## src/rtl/imm_encoder_pkg.sv

```systemverilog
// Shared types and constants for the RV32I immediate encoder.
//   imm_src_t : immediate format selector (I/S/B/U/J)
//   OPC_*     : RV32I major opcodes, for users building instruction words
//   *_MIN/MAX : representable immediate range per format
//   imm_req_t : request payload carried through the first pipeline stage
//   pack_imm  : scatter an immediate into the format's instruction bit-fields
package imm_pkg;

  localparam int unsigned XLEN  = 32;
  localparam int unsigned SRC_W = 3;
  localparam int unsigned CNT_W = 16;

  typedef enum logic [SRC_W-1:0] {
    IMM_I = 3'b000,
    IMM_S = 3'b001,
    IMM_U = 3'b010,
    IMM_B = 3'b101,
    IMM_J = 3'b110
  } imm_src_t;

  localparam logic [6:0] OPC_LOAD   = 7'b0000011;
  localparam logic [6:0] OPC_OP_IMM = 7'b0010011;
  localparam logic [6:0] OPC_AUIPC  = 7'b0010111;
  localparam logic [6:0] OPC_STORE  = 7'b0100011;
  localparam logic [6:0] OPC_LUI    = 7'b0110111;
  localparam logic [6:0] OPC_BRANCH = 7'b1100011;
  localparam logic [6:0] OPC_JALR   = 7'b1100111;
  localparam logic [6:0] OPC_JAL    = 7'b1101111;

  localparam logic signed [XLEN-1:0] IS_MIN = -32'sd2048;
  localparam logic signed [XLEN-1:0] IS_MAX =  32'sd2047;
  localparam logic signed [XLEN-1:0] B_MIN  = -32'sd4096;
  localparam logic signed [XLEN-1:0] B_MAX  =  32'sd4094;
  localparam logic signed [XLEN-1:0] J_MIN  = -32'sd1048576;
  localparam logic signed [XLEN-1:0] J_MAX  =  32'sd1048574;

  // Source kept as raw bits so illegal encodings survive to the packer.
  typedef struct packed {
    logic [SRC_W-1:0] src;
    logic [XLEN-1:0]  imm;
    logic [XLEN-1:0]  base;
  } imm_req_t;

  // Illegal formats return base untouched.
  function automatic logic [XLEN-1:0] pack_imm(input logic [SRC_W-1:0] src,
                                               input logic [XLEN-1:0]  imm,
                                               input logic [XLEN-1:0]  base);
    logic [XLEN-1:0] w;
    w = base;
    case (src)
      IMM_I: w[31:20] = imm[11:0];
      IMM_S: begin
        w[31:25] = imm[11:5];
        w[11:7]  = imm[4:0];
      end
      IMM_B: begin
        w[31]    = imm[12];
        w[30:25] = imm[10:5];
        w[11:8]  = imm[4:1];
        w[7]     = imm[11];
      end
      IMM_U: w[31:12] = imm[31:12];
      IMM_J: begin
        w[31]    = imm[20];
        w[30:21] = imm[10:1];
        w[20]    = imm[11];
        w[19:12] = imm[19:12];
      end
      default: w = base;
    endcase
    return w;
  endfunction

endpackage

```

## src/rtl/imm_encoder_if.sv

```systemverilog
// Request/response bus of the immediate encoder.
//   in_*  : request side (valid/ready, format, immediate, base instruction)
//   out_* : response side (valid/ready, packed instruction, error flag)
//   slave : encoder view; master : producer/consumer view
interface imm_encoder_if;
  import imm_pkg::*;

  logic             in_valid;
  logic             in_ready;
  logic [SRC_W-1:0] in_imm_src;
  logic [XLEN-1:0]  in_imm;
  logic [XLEN-1:0]  in_base;
  logic             out_valid;
  logic             out_ready;
  logic [XLEN-1:0]  out_inst;
  logic             out_err;

  modport slave (
    input  in_valid, in_imm_src, in_imm, in_base, out_ready,
    output in_ready, out_valid, out_inst, out_err
  );

  modport master (
    output in_valid, in_imm_src, in_imm, in_base, out_ready,
    input  in_ready, out_valid, out_inst, out_err
  );

endinterface

```

## src/rtl/imm_encoder_range_chk.sv

```systemverilog
// Combinational range check: flags immediates that the selected format
// cannot represent, and illegal format encodings.
//   imm     in  32  immediate (two's complement)
//   imm_src in  3   format selector
//   err     out 1   not representable / illegal format
module imm_range_chk
  import imm_pkg::*;
(
  input  logic [XLEN-1:0]  imm,
  input  logic [SRC_W-1:0] imm_src,
  output logic             err
);

  logic signed [XLEN-1:0] simm;
  assign simm = $signed(imm);

  always_comb begin
    err = 1'b1;
    case (imm_src)
      IMM_I, IMM_S: err = (simm < IS_MIN) || (simm > IS_MAX);
      IMM_B:        err = (simm < B_MIN) || (simm > B_MAX) || imm[0];
      IMM_J:        err = (simm < J_MIN) || (simm > J_MAX) || imm[0];
      IMM_U:        err = (imm[11:0] != 12'h000);
      default:      err = 1'b1;
    endcase
  end

endmodule

```

## src/rtl/imm_encoder.sv

```systemverilog
// RV32I immediate encoder: packs an immediate into the bit-fields of a base
// instruction. Two-stage valid/ready pipeline (S1: request + range check,
// S2: packed word), latency 2, throughput 1/cycle.
//   clk, rst_n : clock, asynchronous active-low reset
//   bus        : imm_encoder_if.slave request/response bus
//   err_cnt    : saturating count of errored results leaving (only when
//                IMM_ENCODER_ERR_CNT_EN is defined)
module imm_encoder
  import imm_pkg::*;
(
  input  logic           clk,
  input  logic           rst_n,
  imm_encoder_if.slave   bus
`ifdef IMM_ENCODER_ERR_CNT_EN
  ,
  output logic [CNT_W-1:0] err_cnt
`endif
);

  imm_req_t        s1_req;
  logic            s1_v;
  logic            s1_err;
  logic            s2_v;
  logic [XLEN-1:0] s2_inst;
  logic            s2_err;
  logic            s1_ready;
  logic            s2_ready;
  logic            chk_err;

  imm_range_chk u_chk (
    .imm     (bus.in_imm),
    .imm_src (bus.in_imm_src),
    .err     (chk_err)
  );

  // A stage advances when it is empty or its downstream is taking data.
  assign s2_ready     = !s2_v || bus.out_ready;
  assign s1_ready     = !s1_v || s2_ready;
  assign bus.in_ready = s1_ready;

  // Stage 1: capture request and range-check result.
  always_ff @(posedge clk or negedge rst_n) begin
    if (!rst_n) begin
      s1_v   <= 1'b0;
      s1_req <= '0;
      s1_err <= 1'b0;
    end else if (s1_ready) begin
      s1_v <= bus.in_valid;
      if (bus.in_valid) begin
        s1_req <= '{src: bus.in_imm_src, imm: bus.in_imm, base: bus.in_base};
        s1_err <= chk_err;
      end
    end
  end

  // Stage 2: packed instruction, drives the output registers.
  always_ff @(posedge clk or negedge rst_n) begin
    if (!rst_n) begin
      s2_v    <= 1'b0;
      s2_inst <= '0;
      s2_err  <= 1'b0;
    end else if (s2_ready) begin
      s2_v <= s1_v;
      if (s1_v) begin
        s2_inst <= pack_imm(s1_req.src, s1_req.imm, s1_req.base);
        s2_err  <= s1_err;
      end
    end
  end

  assign bus.out_valid = s2_v;
  assign bus.out_inst  = s2_inst;
  assign bus.out_err   = s2_err;

`ifdef IMM_ENCODER_ERR_CNT_EN
  // Count errored results as they are consumed; holds at all-ones.
  always_ff @(posedge clk or negedge rst_n) begin
    if (!rst_n) begin
      err_cnt <= '0;
    end else if (s2_v && bus.out_ready && s2_err && (err_cnt != '1)) begin
      err_cnt <= err_cnt + CNT_W'(1);
    end
  end
`endif

endmodule

```

## src/flat_wrapper.sv

```systemverilog
// flat-port wrapper written by rule: the top's interface ports become plain ports
module imm_encoder_flat import imm_pkg::*;
  (clk, rst_n, bus_in_valid, bus_in_imm_src, bus_in_imm, bus_in_base, bus_out_ready, bus_in_ready, bus_out_valid, bus_out_inst, bus_out_err);
  imm_encoder_if bus_i ();
  input  logic clk;
  input  logic rst_n;
  input wire logic [$bits(bus_i.in_valid)-1:0] bus_in_valid;
  input wire logic [$bits(bus_i.in_imm_src)-1:0] bus_in_imm_src;
  input wire logic [$bits(bus_i.in_imm)-1:0] bus_in_imm;
  input wire logic [$bits(bus_i.in_base)-1:0] bus_in_base;
  input wire logic [$bits(bus_i.out_ready)-1:0] bus_out_ready;
  output wire logic [$bits(bus_i.in_ready)-1:0] bus_in_ready;
  output wire logic [$bits(bus_i.out_valid)-1:0] bus_out_valid;
  output wire logic [$bits(bus_i.out_inst)-1:0] bus_out_inst;
  output wire logic [$bits(bus_i.out_err)-1:0] bus_out_err;
  assign bus_i.in_valid = bus_in_valid;
  assign bus_i.in_imm_src = bus_in_imm_src;
  assign bus_i.in_imm = bus_in_imm;
  assign bus_i.in_base = bus_in_base;
  assign bus_i.out_ready = bus_out_ready;
  assign bus_in_ready = bus_i.in_ready;
  assign bus_out_valid = bus_i.out_valid;
  assign bus_out_inst = bus_i.out_inst;
  assign bus_out_err = bus_i.out_err;
  imm_encoder u_core (.clk(clk), .rst_n(rst_n), .bus(bus_i));
endmodule
```

## config.mk

```make
export PLATFORM = asap7
export DESIGN_NAME = imm_encoder_flat
export DESIGN_NICKNAME = d
export VERILOG_FILES = /design/src/rtl/imm_encoder_pkg.sv /design/src/rtl/imm_encoder_if.sv /design/src/rtl/imm_encoder_range_chk.sv /design/src/rtl/imm_encoder.sv /design/src/flat_wrapper.sv
export SDC_FILE = /design/constraint.sdc
export NUM_CORES = 1
export LEC_CHECK = 0
export BUFFER_PORTS_ARGS = -buffer_cell BUFx2_ASAP7_75t_R
export CAP_MARGIN = 25
export CORE_UTILIZATION = 50
export CORNER = BC
export DETAILED_ROUTE_END_ITERATION = 8
export GPL_TIMING_DRIVEN = 0
export PLACE_DENSITY = 0.73
export SETUP_SLACK_MARGIN = 15.0
export SLEW_MARGIN = 20
export SYNTH_ARGS = -nofsm -noshare
export SYNTH_HDL_FRONTEND = slang
export SYNTH_HIERARCHICAL = 1
export SYNTH_MINIMUM_KEEP_SIZE = 0
export SYNTH_SLANG_ARGS = --single-unit
```

## constraint.sdc

```tcl
# times in ps, capacitances in fF
create_clock -name clk -period 210 [get_ports clk]
set_input_delay 42 -clock clk [delete_from_list [all_inputs] [get_ports clk]]
set_output_delay 42 -clock clk [all_outputs]
set_load 10 [all_outputs]
```

==> results.md, run 1 <==
- Status: complete, no violations
- Fillers: 815
- Initial core utilization: 51.2%
- Top cell type by total area after synthesis: DFFASRHQNx1
- Post-synthesis sequential area ratio: 51.0%
- Antenna viol nets, final: 0
- Final core occ: 64.4%
- DPL Wire Length: 1.30 mm
- Largest net degree at the start of global routing: 50
- Hold crit path type: in -> reg
- Site Rows: 45
- Tmin final: 190 ps
- Number of global-route vias before repair: 5,304
- Synth Warn #: 34
- Latest clock arrival within the worst-skew pair: 51 ps
- RSZ-0062 raised after global routing: true
- Most used DFF post-synth: DFFASRHQNx1
- Fin. max-slew vios: 0
- Max frequency: 5270 MHz
- Yosys reg bits: 103
- Vias per Instance: 6.78
- Final WL: 1.70 mm
- Post-synthesis cell count: 493
- Setup tns final: 0 ps
- Layout area overhead: 26.0%
- Mapped Area: 76.5 um2
- Die ar.: 206 um2
- Total track usage: 10.1%
- CTS Buffer Depth: 2
- Core Region: 150 um2
- NumNets Final: 815
- I/O Pins: 106
- Startpoint type of the worst setup path: register
- CP Capture Type: primary output
- Slew @ Worst Pin: 68.2 ps
- Setup CP Type: reg -> out
- Port Buf Inserts: 105
- Grt ovf: 0
- Post-Layout Cell Count: 839
- Critical Path RT: 168 ps
- Antenna cell count: 0
- Placed cell count: 792
- Worst VDD drop: 5870 uV
- Cell variety after synth: 30
- Clock Skew: 3.74 ps
- Most frequent cells in the layout: BUFx2, DFFASRHQNx1, TIEHIx1
- Die Ht: 14.4 um
- Clock-pin slew on the worst setup and hold paths: 24 ps
- Slew headroom: 78.7%
- Max-cap violations: 0
- Clk sinks: 103
- Area share of the largest cell type after synthesis: 51.0%
- First-pass GRT wire length: 2.65 mm
- Count of final setup violators: 0
- Period utilization: 90.3%
- Pre-antenna DRT Iters: 4
- Via Count: 5,687
- CTS tree: done
- Ranking of synthesized cells by area: DFFASRHQNx1, NOR2x1, AO21x1, AO21x2, AND2x2
- DR WL/cell: 2.02 um
- H-tree level count: 3
- WP data arrival: 148 ps
- GPL Wtd Cong: 0.565
- Layout cell share with drive strength beyond 1: 37.2%
- Final hold viol count: 0
- Root cell of the clock tree: BUFx4
- Crit Path Max Fanout: 3
- Synth async-reset ratio: 100%
- Commonest non-fill, non-tap cell in the layout: BUFx2
- Pwr Density: 23,200 nW/um2
- 1st-iter DRT viols: 142
- Die width: 14.4 um
- Leak pwr: 42.8 nW
- Syn_area_per_cell: 0.155 um2
- CTS buffer count: 9
- Drt drc: 0
## cell families after synthesis
logic type,Yosys count,synth area share [%]
AO/OA/AOI/OAI,164,23.7
AND/OR/NAND/NOR,150,17.8
flip-flops,103,51.0
buffers and inverters,74,7.16
XOR/XNOR,1,0.210
other,1,0.0572
## power by group
group	total, mW	internal [mW]	switching [mW]
registers	0.893	0.788	0.105
logic	0.905	0.363	0.541
clock network	0.439	0.161	0.278
total	2.24	1.31	0.925
## state kept, by name, indices dropped and copies added (netlist names)
register	count
u_core/bus.out_err	1
u_core/s1_req	67
u_core/bus.out_valid	1
u_core/s1_v	1
u_core/s1_err	1
u_core/bus.out_inst	32
## critical path: stages, from the launching register on
cell	delay (ps)
DFFASRHQNx1	47
OR3x2	30
BUFx6f	18
## synth_stat cells, types with 2 or more instances
master,instances
AND3x1,14
OAI22x1,11
AO21x1,59
OA21x2,10
OA211x2,8
AO32x1,7
BUFx4f,3
BUFx2,20
AOI211x1,13
OR3x2,2
BUFx3,3
AND4x1,6
DFFASRHQNx1,103
AO221x1,13
BUFx12f,6
NOR3x1,2
OR2x2,2
OR4x1,8
INVx1,42
NAND2x1,11
NOR2x1,73
AND2x2,29
OR5x1,2
AO21x2,40
## metal layers
layer | GRT usage (%) | wire length [um] | up-vias
M6 | 0 | 0 | 0
M2 | 23.8 | 646 | 3119
M4 | 2.09 | 160 | 72
M5 | 4.74 | 92 | 0
M3 | 19.1 | 797 | 401
M7 | 0 | 0 | -
M1 | - | - | 2095
## timing repair
| action | CTS | global route |
|---|---|---|
| hold buffers | 7 | 19 |
| setup endpoints to repair | 1 | 21 |
| endpoints found under the hold margin | 26 | 20 |
| pin swaps | 0 | 1 |
| gates resized for setup | 2 | 5 |
| setup buffers | 2 | 3 |
## area by class of cell
class	instances	area [um2]	area share [%]
plain buffers	32	3.69	3.83
clock buffers	10	1.15	1.20
clock inverters	6	0.846	0.877
inverters	42	1.84	1.91
multi-input cells	315	31.9	33.1
flip-flops and latches	103	39.0	40.5
well taps	90	2.62	2.72
tie cells	103	4.51	4.67
repair buffers	138	10.7	11.1
## path summary, 6_finish.rpt
check	slack, ps	startpoint	end	cells after the start
max	20	u_core/s1_v$_DFFE_PN0P_	bus_in_ready	2
min	3	bus_in_base[30]	u_core/s1_req[30]$_DFFE_PN0P_	2
max reg2reg	21	u_core/bus.out_valid$_DFFE_PN0P_	u_core/bus.out_inst[21]$_DFFE_PN0P_	7
min reg2reg	39	u_core/bus.out_inst[24]$_DFFE_PN0P_	u_core/bus.out_inst[24]$_DFFE_PN0P_	1
max in group asynchronous	117	rst_n	u_core/s1_req[22]$_DFFE_PN0P_	5
min in group asynchronous	13	rst_n	u_core/s1_v$_DFFE_PN0P_	3
## metrics by stage
step	area, um2	power [mW]	hold WS [ps]	setup WS [ps]
after floorplan	81.0	1.60	25.1	21.6
after global placement	91.3	1.79	38.7	14.5
after detailed placement	91.9	1.80	38.8	15.7
after CTS	94.6	2.23	0.0681	15.8
after global routing	96.4	2.30	0.0227	13.8
final	96.4	2.24	2.97	20.3
No activity file was read; power rests on OpenSTA's default activity.
==> run 2, diff against run 1 <==
- clock period: 210 -> 230 ps (I/O delays scaled with it)
==> run 2 against run 1 <==
Total power is 9.3% lower. Non-clock buffer count is 27 lower. Highest routed layer unchanged. Largest power group is now registers. Sequential share of layout area is 0.92 points higher. Critical path depth stayed put. Global-route usage hardly changed. Worst hold slack better by 2.1 ps. Largest cell class unchanged. Clock-buffer cell count stayed put. Clock power is 8.7% lower.
==> results.md, run 2 (synthesis results as in run 1) <==
- Status: complete, no violations
- Tmin final: 202 ps
- Vias per Instance: 6.90 (+1.8%)
- Layout area overhead: 23.2%
- Cts repair resizes: 0 (-2)
- CTS Buffer Depth: 2 (unchanged)
- GPL Wtd Cong: 0.565 (unchanged)
- Crit path max-delay cell type: DFFASRHQNx1
- Top reg by flops: u_core/s1_req
- Max-cap violations: 0 (unchanged)
- Root cell of the clock tree: BUFx4
- NumNets Final: 788 (-3.3%)
- Antenna cell count: 0 (unchanged)
- Pwr Density: 21,500 nW/um2 (-7.3%)
- FF-to-FF End: u_core/bus.out_inst[21]$_DFFE_PN0P_
- Die ar.: 206 um2 (unchanged)
- DPL Wire Length: 1.30 mm (unchanged)
- Max reg flops: 67 (unchanged)
- Largest net degree at the start of global routing: 50 (unchanged)
- M3 WL post-DR: 794 um (-0.38%)
- Setup CP Type: reg -> out
- Crit Path Max Fanout: 3 (unchanged)
- Hold Path End: u_core/s1_req[5]$_DFFE_PN0P_
- Commonest non-fill, non-tap cell in the layout: BUFx2
- Port Buf Inserts: 105 (unchanged)
- Count of final setup violators: 0 (unchanged)
- Die width: 14.4 um (unchanged)
- Final WL: 1.68 mm (-0.94%)
- Most frequent cells in the layout: BUFx2, DFFASRHQNx1, TIEHIx1
- 1st-iter DRT viols: 129 (-9.2%)
- H-tree level count: 3 (unchanged)
- Worst r2r src: u_core/bus.out_valid$_DFFE_PN0P_
- Post-Layout Cell Count: 812 (-3.2%)
- I/O Pins: 106 (unchanged)
- RSZ-0062 raised after global routing: false
- Fin. max-slew vios: 0 (unchanged)
- DR WL M4: 167 um (+4.4%)
- Setup tns final: 0 ps (unchanged)
- Core Region: 150 um2 (unchanged)
- Startpoint type of the worst setup path: register
- Latest clock arrival within the worst-skew pair: 51 ps (about the same)
- DR WL/cell: 2.07 um (+2.4%)
- Site Rows: 45 (unchanged)
- Worst hold path depth: 2 (unchanged)
- Die Ht: 14.4 um (unchanged)
- Critical Path RT: 184 ps (+16 ps)
- Hold crit path type: in -> reg
- Clock-pin slew on the worst setup and hold paths: 24 ps (about the same)
- Period utilization: 88.0%
- CP Capture Type: primary output
- WP data arrival: 156 ps (+9 ps)
- Total track usage: 10.0% (-0.034 points)
- Final hold viol count: 0 (unchanged)
- Clk sinks: 103 (unchanged)
- CTS buffer count: 9 (unchanged)
- Placed cell count: 792 (unchanged)
- Crit path largest cell delay: 47 ps (about the same)
- Layout cell share with drive strength beyond 1: 34.9% (-2.3 points)
- Pre-antenna DRT Iters: 4 (unchanged)
- Drt drc: 0 (unchanged)
- Hold Startpoint: bus_in_base[5]
- Slew @ Worst Pin: 72.3 ps (+4.08 ps)
- First-pass GRT wire length: 2.64 mm (-0.34%)
- Slew headroom: 77.4% (-1.3 points)
- Antenna viol nets, final: 0 (unchanged)
- Reg2reg path depth: 7 (unchanged)
- CTS tree: done
- Via Count: 5,605 (-1.4%)
- Initial core utilization: 51.2% (unchanged)
- Clock Skew: 3.61 ps (-0.132 ps)
- Number of global-route vias before repair: 5,277 (-0.51%)
- WL M2: 631 um (-2.3%)
- Pre-CTS setup slack: 31.7 ps (+16.0 ps)
- Max frequency: 4940 MHz
- Leak pwr: 41.2 nW (-3.6%)
- Grt ovf: 0 (unchanged)
- Worst reg-to-reg setup slack: 34 ps (+13 ps)
- Worst path cell trace: OR3x2 > BUFx2
- Worst VDD drop: 5380 uV (-8.4%)
- Setup slack after layout: 27.5 ps (+7.26 ps)
- Power consumption: 2.03 mW (-9.3%)
## run 2: cell count changes in the layout (fill, tap and decap cells not counted)
cell	change
BUFx3	-7
BUFx6f	-1
BUFx2	-19
## run 2: worst max-delay path: cells and delay by family, from the launching register on
family,cells,cell delay [ps]
flops,1,47
buf+inv,1,27
simple gates,1,30
## run 2: report_power, final
group          total [mW]  leakage (nW)  switching [mW]  internal (mW)
sequential          0.816          12.0          0.0963          0.720
combinational       0.811          27.9           0.490          0.321
clock               0.401          1.42           0.255          0.147
total                2.03          41.2           0.841           1.19
## run 2: per-stage QoR
stage               hold slack, ps  utilization, %  area, um2
floorplan                     29.1               -       81.0
global placement              38.7            61.0       91.3
detailed placement            38.8            61.4       91.9
CTS                           3.39            63.0       94.2
global route                 0.801            63.0       94.2
finish                        5.03            63.0       94.2
## run 2: metal layers
| metal | global-route usage (%) | vias to the layer above | share of wire (%) |
|---|---|---|---|
| M6 | 0 | 0 | 0 |
| M3 | 19.1 | 401 | 47 |
| M5 | 4.62 | 0 | 5.2 |
| M2 | 23.7 | 3091 | 38 |
| M4 | 2.09 | 72 | 9.9 |
| M1 | - | 2041 | - |
| M7 | 0 | - | 0 |
## run 2: worst max path at each step
stage / start / to / slack (ps)
final: u_core/bus.out_valid$_DFFE_PN0P_ / bus_in_ready / 28
after floorplan: u_core/bus.out_valid$_DFFE_PN0P_ / u_core/s1_req[46]$_DFFE_PN0P_ / 42
after global placement: bus_in_imm[3] / u_core/s1_err$_DFFE_PN0P_ / 31
after detailed placement: bus_in_imm[3] / u_core/s1_err$_DFFE_PN0P_ / 32
after CTS: u_core/s1_v$_DFFE_PN0P_ / bus_in_ready / 26
after global routing: u_core/bus.out_valid$_DFFE_PN0P_ / bus_in_ready / 21
## run 2: layout make-up
class | instances | area (um2)
clock buffer | 10 | 1.15
inverter | 42 | 1.84
multi-input combinational | 315 | 31.9
tie | 103 | 4.51
timing repair buffer | 111 | 8.63
fill | 817 | 55.4
clock inverter | 6 | 0.846
tap | 90 | 2.62
buffer | 32 | 3.65
sequential | 103 | 39.0
## run 2: what timing repair did
| action | 4_1_cts | 5_1_grt |
|---|---|---|
| hold endpoints to repair | 21 | 0 |
| setup endpoints to repair | 1 | 0 |
| setup buffers | 2 | 0 |
| hold buffers | 2 | 0 |
==> run 3, diff against run 2 <==
==> constraint.sdc (replaced) <==
# times in ps, capacitances in fF
create_clock -name clk -period 260 [get_ports clk]
set_input_delay 26 -clock clk [delete_from_list [all_inputs] [get_ports clk]]
set_output_delay 26 -clock clk [all_outputs]
set_load 10 [all_outputs]
==> run 3 against run 2 <==
Die area is the same. Register-to-register slack gained 32 ps. Final cell count grew 16%. Clock power shrank 11%. Clock skew grew 0.27 ps. Largest cell class unchanged. Largest power group is now combinational logic. Highest routed layer unchanged.
==> results.md, run 3 (synthesis results as in run 1) <==
- Status: complete, no violations
- Setup CP Type: reg -> out
- Latest clock arrival within the worst-skew pair: 51 ps (about the same)
- CTS Buffer Depth: 2 (unchanged)
- Die width: 14.4 um (unchanged)
- Post-Layout Cell Count: 944 (+16%)
- Top reg by flops: u_core/s1_req
- RSZ-0062 raised after global routing: false
- Reg2reg path depth: 6 (-1)
- Placed cell count: 792 (unchanged)
- Grt ovf: 0 (unchanged)
- Site Rows: 45 (unchanged)
- Final cell area excluding filler cells: 104 um2 (+10%)
- Fin. max-slew vios: 0 (unchanged)
- Pwr Density: 17,700 nW/um2 (-18%)
- Drt drc: 0 (unchanged)
- Crit Path Max Fanout: 4 (+1)
- Startpoint type of the worst setup path: register
- Max frequency: 5110 MHz
- First-pass GRT wire length: 2.84 mm (+7.5%)
- Layout cell share with drive strength beyond 1: 45.0% (+10 points)
- Worst hold path depth: 3 (+1)
- Worst VDD drop: 4770 uV (-11%)
- Most frequent cells in the layout: BUFx2, DFFASRHQNx1, TIEHIx1
- Leak pwr: 46.9 nW (+14%)
- Root cell of the clock tree: BUFx4
- Clock Skew: 3.88 ps (+0.267 ps)
- Via Count: 6,134 (+9.4%)
- Worst reg-to-reg setup slack: 66 ps (+32 ps)
- Slew headroom: 79.0% (+1.6 points)
- FF-to-FF End: u_core/bus.out_inst[21]$_DFFE_PN0P_
- Vias per Instance: 6.50 (-5.9%)
- Tmin final: 196 ps
- Critical Path RT: 234 ps (+50 ps)
- H-tree level count: 3 (unchanged)
- Setup bufs post-CTS: 0 (-2)
- Initial core utilization: 51.2% (unchanged)
- Count of final setup violators: 0 (unchanged)
- Hold Path End: u_core/s1_req[35]$_DFFE_PN0P_
- NumNets Final: 920 (+17%)
- Pre-CTS setup slack: 72.1 ps (+40.4 ps)
- 1st-iter DRT viols: 151 (+17%)
- Cell Area, Placed: 91.9 um2 (unchanged)
- Layout area overhead: 35.7%
- Antenna cell count: 0 (unchanged)
- Port Buf Inserts: 105 (unchanged)
- Commonest non-fill, non-tap cell in the layout: BUFx2
- WP data arrival: 170 ps (+13 ps)
- Setup tns final: 0 ps (unchanged)
- CTS buffer count: 9 (unchanged)
- Final WL: 1.78 mm (+5.7%)
- Clk sinks: 103 (unchanged)
- Cts repair resizes: 0 (unchanged)
- Pre-antenna DRT Iters: 4 (unchanged)
- Slew @ Worst Pin: 67.2 ps (-5.04 ps)
- DPL Wire Length: 1.30 mm (unchanged)
- Die Ht: 14.4 um (unchanged)
- GPL Wtd Cong: 0.565 (unchanged)
- Hold Startpoint: bus_in_imm[3]
- Final hold viol count: 0 (unchanged)
- Setup slack after layout: 64.2 ps (+36.7 ps)
- DR WL/cell: 1.88 um (-9.1%)
- Largest net degree at the start of global routing: 50 (unchanged)
- Die ar.: 206 um2 (unchanged)
- CP Capture Type: primary output
- CTS tree: done
- I/O Pins: 106 (unchanged)
- Total track usage: 10.6% (+0.59 points)
- Max reg flops: 67 (unchanged)
- Clock-pin slew on the worst setup and hold paths: 24 ps (about the same)
- Hold crit path type: in -> reg
- Number of global-route vias before repair: 5,905 (+12%)
- Core Region: 150 um2 (unchanged)
- Worst r2r src: u_core/bus.out_valid$_DFFE_PN0P_
- Max-cap violations: 0 (unchanged)
- Fillers: 752 (-8.0%)
- Antenna viol nets, final: 0 (unchanged)
- Period utilization: 75.3%
-- run 3: cell types whose count changed in the layout (fill, tap and decap cells not counted), sizes merged --
cell,change
BUF,+132
-- run 3: critical path, cell delays in order (launching register included) --
cell,delay [ps]
DFFASRHQNx1,56
OR3x2,34
BUFx2,27
-- run 3: repair_timing --
item / 4_1_cts / 5_1_grt
hold endpoints to repair: 90 / 10
hold buffers: 127 / 9
endpoints found under the setup margin: 0 / 0
-- run 3: metal layers --
metal | GRT usage [%] | wire length, um
M4 | 2.09 | 182
M6 | 0 | 0
M3 | 21.2 | 877
M2 | 24.5 | 638
M5 | 4.32 | 77
M7 | 0 | 0
-- run 3: worst max-delay path by stage --
stage	startpoint	to	depth (start not counted)
3_5_place_dp	u_core/bus.out_valid$_DFFE_PN0P_	u_core/bus.out_inst[15]$_DFFE_PN0P_	6
3_3_place_gp	u_core/bus.out_valid$_DFFE_PN0P_	u_core/bus.out_inst[22]$_DFFE_PN0P_	6
5_1_grt	u_core/bus.out_valid$_DFFE_PN0P_	bus_in_ready	2
4_1_cts	u_core/bus.out_valid$_DFFE_PN0P_	bus_in_ready	2
2_1_floorplan	u_core/bus.out_valid$_DFFE_PN0P_	u_core/s1_req[46]$_DFFE_PN0P_	6
6_report	u_core/bus.out_valid$_DFFE_PN0P_	bus_in_ready	2
-- run 3: layout make-up --
class / count / area [um2] / area share (%)
Sequential cell: 103 / 39.0 / 37.6
Clock inverter: 6 / 0.846 / 0.814
Inverter: 42 / 1.84 / 1.77
Multi-Input combinational cell: 315 / 31.9 / 30.8
Tie cell: 103 / 4.51 / 4.34
Tap cell: 90 / 2.62 / 2.53
Timing Repair Buffer: 243 / 18.2 / 17.6
Buffer: 32 / 3.65 / 3.51
Clock buffer: 10 / 1.15 / 1.11
-- run 3: stage by stage --
step	power [mW]	util, %	hold slack, ps
2_1_floorplan	1.29	-	9.10
6_report	1.84	69.4	3.42
3_3_place_gp	1.44	61.0	36.1
4_1_cts	1.84	69.0	0.0686
3_5_place_dp	1.45	61.4	30.0
5_1_grt	1.89	69.4	0.381
-- run 3: power by group --
part           total (mW)  internal [mW]  switching (mW)
sequential          0.723          0.637          0.0862
clock               0.355          0.130           0.225
combinational       0.761          0.316           0.445
